### src/rtl/regfile_wr_arbiter.sv
// Shares the register-file write port between CPU writeback and a host port; define RF_CLEAR_EN for the post-reset zeroing sweep.
// Accept at edge N drives rf_* for one cycle; fixed CPU priority, host forced through after HOST_MAX_WAIT denied cycles.
module regfile_wr_arbiter #(
  parameter int DATA_W        = 32,
  parameter int ADDR_W        = 5,
  parameter int NUM_REGS      = 32,
  parameter int HOST_MAX_WAIT = 4
) (
  input  logic              clk,
  input  logic              rst_n,
  input  logic              cpu_valid,
  input  logic [ADDR_W-1:0] cpu_addr,
  input  logic [DATA_W-1:0] cpu_data,
  output logic              cpu_ready,
  input  logic              host_valid,
  input  logic [ADDR_W-1:0] host_addr,
  input  logic [DATA_W-1:0] host_data,
  output logic              host_ready,
  output logic              rf_reg_write,
  output logic [ADDR_W-1:0] rf_rd_addr,
  output logic [DATA_W-1:0] rf_write_data,
  output logic              busy
);

  localparam logic [3:0] WAIT_MAX = 4'(HOST_MAX_WAIT);

  logic              arb_en;
  logic              host_gnt;
  logic              cpu_gnt;
  logic [3:0]        host_wait_q, host_wait_d;
  logic              rf_we_q, rf_we_d;
  logic [ADDR_W-1:0] rf_addr_q, rf_addr_d;
  logic [DATA_W-1:0] rf_data_q, rf_data_d;

  // $0 is hardwired and addresses past the last register do not exist.
  function automatic logic addr_writable(input logic [ADDR_W-1:0] a);
    return (a != '0) && (int'(a) < NUM_REGS);
  endfunction

`ifdef RF_CLEAR_EN
  typedef enum logic {CLR, ARB} state_t;
  localparam logic [ADDR_W-1:0] LAST_IDX = ADDR_W'(NUM_REGS - 1);

  state_t            state_q, state_d;
  logic [ADDR_W-1:0] clr_idx_q, clr_idx_d;
  logic              busy_q, busy_d;

  assign arb_en = rst_n && (state_q == ARB);
  assign busy   = busy_q;
`else
  assign arb_en = rst_n;
  assign busy   = 1'b0;
`endif

  // Readies are gated by rst_n so they read 0 the moment reset asserts.
  always_comb begin
    host_gnt = arb_en && host_valid && (!cpu_valid || (host_wait_q == WAIT_MAX));
    cpu_gnt  = arb_en && cpu_valid && !host_gnt;
  end

  assign cpu_ready  = cpu_gnt;
  assign host_ready = host_gnt;

  always_comb begin
    host_wait_d = 4'd0;
    if (host_valid && !host_gnt) begin
      host_wait_d = (host_wait_q == WAIT_MAX) ? host_wait_q : host_wait_q + 4'd1;
    end

    rf_we_d   = 1'b0;
    rf_addr_d = rf_addr_q;
    rf_data_d = rf_data_q;
    if (host_gnt) begin
      rf_we_d   = addr_writable(host_addr);
      rf_addr_d = host_addr;
      rf_data_d = host_data;
    end else if (cpu_gnt) begin
      rf_we_d   = addr_writable(cpu_addr);
      rf_addr_d = cpu_addr;
      rf_data_d = cpu_data;
    end

`ifdef RF_CLEAR_EN
    state_d   = state_q;
    clr_idx_d = clr_idx_q;
    busy_d    = busy_q;
    if (state_q == CLR) begin
      rf_we_d   = 1'b1;
      rf_addr_d = clr_idx_q;
      rf_data_d = '0;
      clr_idx_d = clr_idx_q + ADDR_W'(1);
      if (clr_idx_q == LAST_IDX) begin
        state_d = ARB;
        busy_d  = 1'b0;
      end
    end
`endif
  end

  always_ff @(posedge clk or negedge rst_n) begin
    if (!rst_n) begin
      host_wait_q <= 4'd0;
      rf_we_q     <= 1'b0;
      rf_addr_q   <= '0;
      rf_data_q   <= '0;
`ifdef RF_CLEAR_EN
      state_q     <= CLR;
      clr_idx_q   <= ADDR_W'(1);
      busy_q      <= 1'b1;
`endif
    end else begin
      host_wait_q <= host_wait_d;
      rf_we_q     <= rf_we_d;
      rf_addr_q   <= rf_addr_d;
      rf_data_q   <= rf_data_d;
`ifdef RF_CLEAR_EN
      state_q     <= state_d;
      clr_idx_q   <= clr_idx_d;
      busy_q      <= busy_d;
`endif
    end
  end

  assign rf_reg_write  = rf_we_q;
  assign rf_rd_addr    = rf_addr_q;
  assign rf_write_data = rf_data_q;

endmodule

### config.mk
export PLATFORM = asap7
export DESIGN_NAME = regfile_wr_arbiter
export DESIGN_NICKNAME = d
export VERILOG_FILES = /design/src/rtl/regfile_wr_arbiter.sv
export SDC_FILE = /design/constraint.sdc
export NUM_CORES = 1
export LEC_CHECK = 0
export BUFFER_PORTS_ARGS = -buffer_cell BUFx2_ASAP7_75t_R
export CAP_MARGIN = 20
export CORE_MARGIN = 2
export CORE_UTILIZATION = 48
export CORNER = BC
export DETAILED_ROUTE_END_ITERATION = 7
export HOLD_SLACK_MARGIN = 2.0
export PLACE_DENSITY = 0.82
export SLEW_MARGIN = 20
export SYNTH_ARGS = -nofsm -noshare
export SYNTH_HDL_FRONTEND = slang
export SYNTH_SLANG_ARGS = --single-unit
### constraint.sdc
# times in ps, capacitances in fF
create_clock -name clk -period 227 [get_ports clk]
set_input_delay 34.05 -clock clk [delete_from_list [all_inputs] [get_ports clk]]
set_output_delay 34.05 -clock clk [all_outputs]
set_load 1 [all_outputs]
Word-level counts from Yosys, hierarchy flattened
Cells that the tools add are included.
{"block": "totals", "regBits": 42, "word_cells": 26}
{"block": "op_classes", "n_mux": 8, "addsub": 1, "n_reduce_logical": 11, "n_eq_ne": 2}
{"operator": "two-way mux 32 bit", "count": 2}
{"operator": "two-way mux 5 bit", "count": 2}
{"operator": "nonzero test 5 bit", "count": 2}
{"operator": "two-way mux 4 bit", "count": 2}
{"operator": "logical AND 1 bit", "count": 5}
{"operator": "adder 4 x 1 -> 4 bit, second input constant", "count": 1}
{"operator": "== test 4 x 3 -> 1 bit, second input constant", "count": 1}
{"operator": "zero test 1 bit", "count": 2}
{"operator": "two-way mux 1 bit", "count": 2}
{"operator": "!= test 2 bit, second input constant", "count": 1}
{"operator": "nonzero test 2 bit", "count": 1}
{"operator": "logical OR 1 bit", "count": 1}

Logic depth before layout (Yosys ltp)
Gate-level depths: netlist of run 1.
{"block": "depth", "word_depth": 7, "depth_mapped": 7, "ltp_nobuf": 5}

Worst setup path after synthesis of run 1
OpenSTA, ideal clock, no wires.
{"block": "synth_timing", "kind": "register to register", "startpoint": "register host_wait_q[1]", "endpoint": "register rf_addr_q[0] (netlist: rf_rd_addr[0])", "path_slack_ps": 46.0, "required_time_ps": 212.2, "arrival_time_ps": 166.2, "path_stages_with_launch": 7, "cell_sequence": "DFFASRHQNx1 NAND2x2 OA31x2 OA21x2 BUFx3 BUFx3 AO221x2"}
{"block": "synth_via", "elab_chain_cells": 6}
{"item": "from (decl)", "line_no": "30", "text": "logic [3:0] host_wait_q, host_wait_d;"}
{"item": "from (signal assigned)", "line_no": "112", "text": "host_wait_q <= host_wait_d;"}
{"item": "== test 4 x 3 -> 1 bit (*)", "line_no": "57", "text": "host_gnt = arb_en && host_valid && (!cpu_valid || (host_wait_q == WAIT_MAX));"}
{"item": "logical OR 1 bit (*)", "line_no": "57"}
{"item": "logical AND 1 bit (*)", "line_no": "57"}
{"item": "zero test 1 bit", "line_no": "58", "text": "cpu_gnt = arb_en && cpu_valid && !host_gnt;"}
{"item": "logical AND 1 bit", "line_no": "58"}
{"item": "nonzero test 2 bit (no line)"}
{"item": "to (signal assigned)", "line_no": "114", "text": "rf_addr_q <= rf_addr_d;"}
{"item": "to (decl)", "line_no": "32", "text": "logic [ADDR_W-1:0] rf_addr_q, rf_addr_d;"}
Every way passes the cells marked *; elsewhere a longest branch is shown, timed or not.
A chain may end at the register's enable or synchronous reset.

Worst setup path after layout of run 1
{"block": "layout_timing", "startpoint": "register host_wait_q[1]", "endpoint": "output host_ready"}
{"block": "layout_via", "elab_chain_cells": 3}
{"item": "== test 4 x 3 -> 1 bit", "line_no": "57"}
{"item": "logical OR 1 bit", "line_no": "57"}
{"item": "logical AND 1 bit", "line_no": "57"}
{"item": "to (decl)", "line_no": "18", "text": "output logic host_ready,"}
Every way passes these cells.

==> flow_metrics.py, run 1 <==
metrics = {
    "route": {
        "dr_wl_m3_um": 359,
        "wl_m2_um": 265,
        "detail-route-antenna-nets": 0,
        "wl_m4_um": 88,
        "drtIter0Drc": 132,
        "first_pass_iters": 4,
        "num_vias": 2563,
        "vias_per_cell": 6.10,
        "wl_um": 849,
        "routedWlPerCell_um": 2.02,
        "drc": 0,
    },
    "critical_path": {
        "startpoint_type": "flip-flop",
        "cp-end-kind": "primary output",
        "path_buf_inv": 2,
        "worst_path_max_delay_cell": "DFFASRHQNx1",
        "path_class": "reg2out",
        "critPathMaxStageDelay_ps": 53,
        "path_max_fanout": 38,
        "crit_chain": "NAND2x2 > OA31x2 > OR2x6 > INVx8 > BUFx2",
        "cp_top_family": "flip-flops",
        "arrival_ps": 189,
        "required_ps": 193,
    },
    "clock_tree": {
        "cts.sinks": 42,
        "cts_tree": "done",
        "cts_buffer_depth": 2,
        "clk_latency_ps": 41,
        "root_buffer": "BUFx2",
        "clkTransAtPathRegs_ps": 28,
        "cts_buffers": 5,
        "h-tree-depth": 2,
    },
    "placement": {
        "place.gp.congestion": 0.541,
        "hpwl_um": 669,
        "io_buffers": 117,
    },
    "layout": {
        "drive_above_1_share_pct": 47.0,
        "final_nets": 439,
        "antennaDiodeCount": 0,
        "synthToLayoutAreaGrowth_pct": 41.0,
        "final_util_pct": 70.0,
    },
    "power_and_ir_drop": {
        "max-vdd-ir-drop_v": 0.00383,
        "clock_power_share_pct": 25.8,
        "comb_power_share_pct": 30.5,
        "p_leak_uw": 0.0179,
        "seqPwrFrac_pct": 43.7,
        "power.density_nw_per_um2": 15800,
        "power.internal_uw": 472,
        "p_sw_share_pct": 31.1,
        "switchingPower_uw": 213,
    },
    "global_route": {
        "grt_use_total_pct": 6.99,
        "grt_pass1_vias": 2493,
        "grt_max_degree": 39,
        "grt_first_pass_wirelength_um": 1300,
        "grt_overflow_total": 0,
    },
    "sta": {
        "setup_violations": 0,
        "finClkSkew_ps": 4.16,
        "fmax_mhz": 4490,
        "max_slew_margin_pct": 64.4,
        "min_period_ps": 223,
        "drv_slew": 0,
        "hold_viol": 0,
        "tightestPinTransition_ps": 114,
        "timing.hold.ws_ps": 4.67,
        "fin_crit_sh_pct": 98.2,
    },
    "synth": {
        "ys_warn_count": 1,
        "yosys.area.top_type": "DFFASRHQNx1",
        "mappedNetlistArea_sq_um": 30.8,
        "synth_top_area_share_pct": 51.6,
        "synth_seq_area_share_pct": 51.6,
        "synth-compound-area-share_pct": 20.8,
        "synth_simple_gate_area_share_pct": 15.1,
        "synthDistinctLibCells": 26,
        "synth_area_per_cell_sq_um": 0.160,
        "synth_comb_area_leader": "compound AO/OA/AOI/OAI gates",
        "ys_seq_elements": 42,
        "synthesis.instances": 193,
        "synth.area.top_cells": "DFFASRHQNx1 52%, NOR2x1 11%, AO221x2 10%",
        "synth_xor_area_share_pct": 1.04,
        "synthAdderAreaFrac_pct": 0,
    },
    "floorplan": {
        "dieArea_sq_um": 144,
        "die_y_um": 12.0,
        "core_sq_um": 62.2,
        "start_util_pct": 49.6,
        "rows": 29,
        "pin_count": 119,
        "die_width_um": 12.0,
    },
    "run_status": {
        "status": "finished clean",
    },
    "flow_run": {
        "drv_cap": 0,
    },
    "min_path": {
        "hold_path.class": "in2reg",
    },
}
==> state kept, by name (all words and copies together) (netlist names) <==
| signal | cells |
|---|---|
| rf_reg_write | 1 |
| rf_rd_addr | 5 |
| rf_write_data | 32 |
| host_wait_q | 4 |
==> layer usage <==
layer	share of wire [%]	GRT usage [%]	vias to the layer above
M5	16	6.65	0
M4	10	3.21	89
M1	-	-	946
M2	31	12.9	1286
M7	0	0	-
M3	42	12.2	242
M6	0	0	0
==> area by class of cell <==
cell class	count	area, sq um
Fill cell	352	18.7
Sequential cell	42	15.9
Inverter	41	1.90
Tap cell	58	1.69
Tie cell	43	1.88
Multi-Input combinational cell	95	11.4
Timing Repair Buffer	133	9.84
Clock inverter	1	0.0875
Clock buffer	7	0.773
==> cells in the final DEF (no fill, tap or decap), types with 3 or more instances in the layout <==
| master | instances |
|---|---|
| DFFASRHQNx1 | 42 |
| BUFx3 | 10 |
| TIEHIx1 | 42 |
| AO221x2 | 20 |
| AO221x1 | 17 |
| BUFx2 | 128 |
| NOR2x1 | 38 |
| INVx1 | 40 |
| AND3x1 | 4 |
| OA21x2 | 3 |
==> synth_stat cells, drive strengths merged <==
cell type and instances:
AO221 37, AND3 4, NOR3 1, DFFASRHQN 42, OR2 1, TIEHI 1, NOR2 38, OR4 1
OA31 1, OR5 1, XNOR2 1, AO21 1, NAND2 2, OR3 1, OA21 3, TIELO 1
AND4 1, XOR2 1, OAI21 1, INV 41, BUF 13
==> power by group through the flow <==
stage | sequential (uW) | clock [uW] | combinational [uW]
2_1_floorplan | 305 | 0 | 118
3_3_place_gp | 307 | 0 | 200
3_5_place_dp | 308 | 0 | 201
4_1_cts | 300 | 178 | 205
5_1_grt | 302 | 186 | 222
6_report | 300 | 177 | 209
==> cell families (layout without fill, tap and decap cells) <==
kind of cell / Yosys count / in the layout
xor gates and xnor gates: 2 / 2
AOI/OAI and AO/OA: 43 / 43
and+or+nand+nor: 50 / 50
other: 2 / 43
DFF: 42 / 42
buffers and inverters: 54 / 182
==> what timing repair did <==
item                       CTS  global route
hold endpoints to repair     0             7
setup endpoints to repair    1             1
hold buffers                 0             6
setup buffers                2             3
resized for setup            1             3
pin swaps                    0             1
==> through the flow <==
step	area [sq um]	setup slack (ps)	power, uW	instances	TNS, ps
6_report	43.5	4.18	685	420	0
5_1_grt	43.5	-0.425	710	420	-0.425
4_1_cts	42.7	0.709	683	411	0
3_5_place_dp	41.7	33.0	509	401	0
3_3_place_gp	41.7	36.5	507	401	0
2_1_floorplan	32.6	46.0	423	234	0
==> final timing paths <==
path / from / end / slack (ps) / depth (start not counted)
min: cpu_data[11] / rf_write_data[11] / 5 / 2
max reg2reg: host_wait_q[1] / rf_write_data[19] / 36 / 5
max in group asynchronous: rst_n / rf_write_data[21] / 184 / 3
min reg2reg: rf_write_data[1] / rf_write_data[1] / 56 / 2
max: host_wait_q[1] / host_ready / 4 / 5
min in group asynchronous: rst_n / rf_write_data[0] / 16 / 3
No activity file was read; power rests on OpenSTA's default activity.
==> inputs of run 2 (changes only) <==
--- a/config.mk
+++ b/config.mk
@@ -13,6 +13,7 @@
 export DETAILED_ROUTE_END_ITERATION = 7
 export HOLD_SLACK_MARGIN = 2.0
 export PLACE_DENSITY = 0.82
+export SETUP_SLACK_MARGIN = 50.0
 export SLEW_MARGIN = 20
 export SYNTH_ARGS = -nofsm -noshare
 export SYNTH_HDL_FRONTEND = slang
==> run 2 against run 1 <==
Critical path depth unchanged. Utilization up 2.7 points. Clock power increased by 3%. Maximum frequency grew 11%. Power rose by 3.6%. Largest cell class unchanged. Wire length rose by 9.5%. Global-route usage rose by 0.56 points. Hold slack better by 0.43 ps. Register-to-register slack gained 2 ps. Cell count is 1.2% higher.
==> flow_metrics.py, run 2 (synthesis gave the netlist of run 1 again) <==
metrics = {
    "run_status": {
        "status": "finished clean",
    },
    "clock_tree": {
        "h-tree-depth": 2,
        "cts_tree": "done",
        "cts.sinks": 42,
        "cts_buffer_depth": 2,
        "cts_buffers": 5,
        "clkTransAtPathRegs_ps": 28,
        "clk_latency_ps": 40,
        "root_buffer": "BUFx2",
    },
    "power_and_ir_drop": {
        "seqPwrFrac_pct": 42.3,
        "switchingPower_uw": 216,
        "power.internal_uw": 493,
        "p_leak_uw": 0.0196,
        "power.density_nw_per_um2": 15700,
        "max-vdd-ir-drop_v": 0.00402,
        "comb_power_share_pct": 31.9,
        "clock_power_share_pct": 25.9,
        "p_sw_share_pct": 30.5,
    },
    "sta": {
        "min_period_ps": 202,
        "finalSetupTns_ps": 0,
        "setup_violations": 0,
        "rsz0062_at_grt": "true",
        "finClkSkew_ps": 3.89,
        "setup_slack_ps": 25.4,
        "fin_crit_sh_pct": 88.8,
        "hold_viol": 0,
        "max_slew_margin_pct": 61.4,
        "tightestPinTransition_ps": 123,
        "timing.hold.ws_ps": 5.10,
        "drv_slew": 0,
        "fmax_mhz": 4960,
    },
    "floorplan": {
        "die_width_um": 12.0,
        "rows": 29,
        "die_y_um": 12.0,
        "core_sq_um": 62.2,
        "dieArea_sq_um": 144,
        "pin_count": 119,
        "start_util_pct": 49.6,
    },
    "global_route": {
        "grt_overflow_total": 0,
        "grt_use_total_pct": 7.55,
        "grt_first_pass_wirelength_um": 1390,
        "grt_pass1_vias": 2643,
        "grt_max_degree": 38,
    },
    "route": {
        "top_layer_used": "M5",
        "wl_um": 930,
        "num_vias": 2667,
        "dr_wl_m3_um": 422,
        "wl_m4_um": 102,
        "routedWlPerCell_um": 2.19,
        "drtIter0Drc": 132,
        "wl_m2_um": 264,
        "vias_per_cell": 6.28,
        "drc": 0,
        "detail-route-antenna-nets": 0,
        "first_pass_iters": 4,
    },
    "layout": {
        "final_common_cell": "BUFx2",
        "seq_area_sq_um": 15.9,
        "multi_input_area_sq_um": 11.4,
        "drive_above_1_share_pct": 47.7,
        "synthToLayoutAreaGrowth_pct": 46.4,
        "final_nets": 444,
        "antennaDiodeCount": 0,
        "largest_reg_flops": 32,
        "layout_common_cells": "122 x BUFx2, 42 x DFFASRHQNx1, 42 x TIEHIx1",
        "fillers": 327,
    },
    "critical_path": {
        "required_ps": 193,
        "worst_path_max_delay_cell": "DFFASRHQNx1",
        "path_class": "reg2out",
        "startpoint_type": "flip-flop",
        "critPathMaxStageDelay_ps": 52,
        "crit_chain": "NAND2x2 > OA31x2 > OR2x6 > INVx8 > BUFx6f",
        "arrival_ps": 168,
        "path_max_fanout": 3,
        "cp-end-kind": "primary output",
    },
    "flow_run": {
        "drv_cap": 0,
    },
    "min_path": {
        "hold_path.class": "in2reg",
    },
    "placement": {
        "place.gp.congestion": 0.550,
        "hpwl_um": 722,
        "io_buffers": 117,
        "pre_cts_slack_ps": 30.3,
    },
}
run 2: cell count changes in the layout (fill, tap and decap cells not counted):
cell,change
BUFx2,-6
BUFx12f,+5
INVx3,+1
INVx5,+1
INVx4,-1
BUFx12,+1
BUFx8,-1
BUFx6f,+4
INVx2,+1
run 2: per-stage QoR:
step	std cells	total power, uW	util [%]	cell area [sq um]
2_1_floorplan	234	425	-	32.8
3_3_place_gp	401	507	67.2	41.7
3_5_place_dp	401	511	67.2	41.7
4_1_cts	424	713	72.5	45.1
5_1_grt	425	733	72.6	45.1
6_report	425	710	72.6	45.1
run 2: critical path, delay by kind of cell (launching register included):
| kind | cells | cell delay [ps] |
|---|---|---|
| buf+inv | 2 | 16 |
| simple gates | 2 | 34 |
| compound gates | 1 | 24 |
| flops | 1 | 52 |
run 2: power groups by stage:
stage	combinational [uW]	sequential [uW]	clock (uW)
6_report	226	300	183
5_1_grt	238	302	192
4_1_cts	227	300	186
3_5_place_dp	203	308	0
3_3_place_gp	200	307	0
2_1_floorplan	120	305	0
run 2: final timing paths:
kind / startpoint / endpoint / slack, ps / cells after the start
max: host_wait_q[1] / host_ready / 25 / 5
min: cpu_data[10] / rf_write_data[10] / 5 / 2
max reg2reg: host_wait_q[1] / rf_write_data[19] / 37 / 7
min reg2reg: rf_write_data[6] / rf_write_data[6] / 56 / 2
max in group asynchronous: rst_n / host_wait_q[2] / 187 / 3
min in group asynchronous: rst_n / rf_rd_addr[0] / 15 / 3
run 2: final cells by class:
type / count / share of cell area, %
repair inverters: 2 / 0.355
inverters: 41 / 4.20
clock buffers: 7 / 1.84
well taps: 58 / 3.75
clock inverters: 1 / 0.161
flip-flops and latches: 42 / 35.3
tie cells: 43 / 4.17
repair buffers: 136 / 25.0
multi-input cells: 95 / 25.2
run 2: timing repair:
item,4_1_cts,5_1_grt
hold buffers,2,0
hold endpoints to repair,5,0
gates cloned,3,1
resized for setup,24,1
endpoints found under the setup margin,39,39
setup buffers,10,0
pin swaps,37,1
run 2: routing by layer:
metal | vias to the layer above | track usage (%)
M4 | 95 | 3.53
M3 | 248 | 14.4
M5 | 0 | 6.95
M6 | 0 | 0
M1 | 956 | -
M2 | 1368 | 12.7
M7 | - | 0
==> inputs of run 3 (changes only) <==
--- a/config.mk
+++ b/config.mk
@@ -11,6 +11,7 @@
 export CORE_UTILIZATION = 48
 export CORNER = BC
 export DETAILED_ROUTE_END_ITERATION = 7
+export GPL_TIMING_DRIVEN = 0
 export HOLD_SLACK_MARGIN = 2.0
 export PLACE_DENSITY = 0.82
 export SETUP_SLACK_MARGIN = 50.0
==> run 3 against run 2 <==
The flow now finishes with violations (hold timing). Flip-flop and latch count is the same. Setup slack lost 12 ps. Final area grew 2.6%. Die area is the same. Wire length shrank 3.5%. Power is 6.3% lower. Sequential share of layout area shrank 0.88 points. Largest power group unchanged. Highest routed layer unchanged.
==> flow_metrics.py, run 3 (synthesis gave the netlist of run 1 again) <==
metrics = {
    "critical_path": {
        "required_ps": 193,
        "worst_path_max_delay_cell": "DFFASRHQNx1",
        "path_common_cell": "BUFx6f",
        "path_max_fanout": 3,
        "worst_r2r_path_depth": 9,
        "crit_chain": "NAND2x2 > OA31x2 > OR2x6 > INVx4 > BUFx6f > BUFx6f",
        "critPathMaxStageDelay_ps": 53,
        "startpoint_type": "flip-flop",
        "cp-end-kind": "primary output",
        "path_class": "reg2out",
        "arrival_ps": 179,
    },
    "power_and_ir_drop": {
        "power.density_nw_per_um2": 14400,
        "power.internal_uw": 458,
        "clock_power_share_pct": 19.8,
        "p_sw_share_pct": 31.1,
        "comb_power_share_pct": 35.1,
        "max-vdd-ir-drop_v": 0.00278,
        "seqPwrFrac_pct": 45.1,
        "p_leak_uw": 0.0211,
        "switchingPower_uw": 207,
    },
    "route": {
        "vias_per_cell": 5.98,
        "drc": 0,
        "first_pass_iters": 4,
        "wl_um": 897,
        "detail-route-antenna-nets": 0,
        "routedWlPerCell_um": 2.07,
        "num_vias": 2590,
        "drtIter0Drc": 116,
    },
    "min_path": {
        "hold_path.class": "in2async",
    },
    "sta": {
        "fmax_mhz": 4690,
        "setup_slack_ps": 13.7,
        "tightestPinTransition_ps": 111,
        "max_slew_margin_pct": 65.3,
        "fin_crit_sh_pct": 94.0,
        "setup_violations": 0,
        "finClkSkew_ps": 3.57,
        "hold_viol": 1,
        "rsz0062_at_grt": "true",
        "timing.hold.ws_ps": -0.863,
        "min_period_ps": 213,
        "drv_slew": 0,
    },
    "clock_tree": {
        "h-tree-depth": 2,
        "cts_buffer_depth": 2,
        "clk_latency_ps": 39,
        "cts_tree": "done",
        "cts_buffers": 5,
        "cts.sinks": 42,
        "root_buffer": "BUFx2",
        "clkTransAtPathRegs_ps": 26,
    },
    "placement": {
        "io_buffers": 117,
        "pre_cts_slack_ps": -10.9,
        "place.gp.congestion": 0.537,
        "hpwl_um": 700,
    },
    "flow_run": {
        "drv_cap": 0,
    },
    "layout": {
        "seq_area_sq_um": 15.9,
        "synthToLayoutAreaGrowth_pct": 50.1,
        "drive_above_1_share_pct": 48.8,
        "layout_common_cells": "123 x BUFx2, 42 x DFFASRHQNx1, 42 x TIEHIx1",
        "multi_input_area_sq_um": 11.4,
        "final_common_cell": "BUFx2",
        "final_nets": 454,
        "fillers": 329,
        "largest_reg_flops": 32,
        "antennaDiodeCount": 0,
    },
    "floorplan": {
        "dieArea_sq_um": 144,
        "pin_count": 119,
        "core_sq_um": 62.2,
        "die_width_um": 12.0,
        "rows": 29,
        "start_util_pct": 49.6,
        "die_y_um": 12.0,
    },
    "global_route": {
        "grt_pass1_vias": 2593,
        "grt_first_pass_wirelength_um": 1320,
        "grt_overflow_total": 0,
        "grt_max_degree": 46,
        "grt_use_total_pct": 7.18,
    },
    "run_status": {
        "violations": "hold timing",
        "status": "finished with violations",
    },
}
-- run 3: per-stage QoR --
step / setup TNS (ps) / utilization (%) / std cells / total power, uW / cell area [sq um]
after floorplan: 0 / - / 234 / 425 / 32.8
after global placement: -150 / 69.2 / 409 / 515 / 43.0
after detailed placement: -206 / 69.2 / 409 / 518 / 43.0
after CTS: 0 / 73.0 / 426 / 662 / 45.4
after global routing: 0 / 74.5 / 433 / 690 / 46.3
final: 0 / 74.5 / 433 / 665 / 46.3
-- run 3: critical path: cells and delay by family (launching register included) --
family / cells / cell delay, ps
simple gates: 2 / 34
buf+inv: 3 / 28
flops: 1 / 53
compound gates: 1 / 24
-- run 3: area by class of cell --
| cell class | count | area share (%) |
|---|---|---|
| Tap cell | 58 | 3.65 |
| Sequential cell | 42 | 34.4 |
| Buffer | 13 | 4.63 |
| Clock buffer | 6 | 1.17 |
| Multi-Input combinational cell | 95 | 24.6 |
| Tie cell | 43 | 4.06 |
| Inverter | 41 | 3.97 |
| Timing Repair Buffer | 135 | 23.5 |
-- run 3: worst paths after layout --
path / startpoint / to / slack [ps]
max: host_wait_q[1] / host_ready / 14
max reg2reg: host_wait_q[1] / rf_write_data[30] / 29
min reg2reg: rf_write_data[11] / rf_write_data[11] / 55
min: rst_n / rf_write_data[4] / -0.9
min in group clk: cpu_data[12] / rf_write_data[12] / 5
max in group asynchronous: rst_n / rf_write_data[7] / 180
-- run 3: power groups by stage --
| stage | clock [uW] | combinational, uW | sequential, uW |
|---|---|---|---|
| 4_1_cts | 135 | 228 | 300 |
| 5_1_grt | 142 | 246 | 302 |
| 3_3_place_gp | 0 | 208 | 307 |
| 3_5_place_dp | 0 | 210 | 308 |
| 6_report | 132 | 233 | 300 |
| 2_1_floorplan | 0 | 120 | 305 |
-- run 3: repair_timing --
action,in CTS,in global routing
hold buffers,0,1
setup endpoints to repair,39,39
cloned,0,2
setup buffers,11,4
pin swaps,14,7
hold endpoints to repair,0,1
resized for setup,16,11
-- run 3: layer usage --
layer	wire [um]	global-route usage, %	vias to the layer above
M6	0	0	0
M5	144	6.87	0
M2	249	11.4	1310
M4	97	3.62	96
M1	-	-	974
M7	0	0	-
M3	406	13.8	210
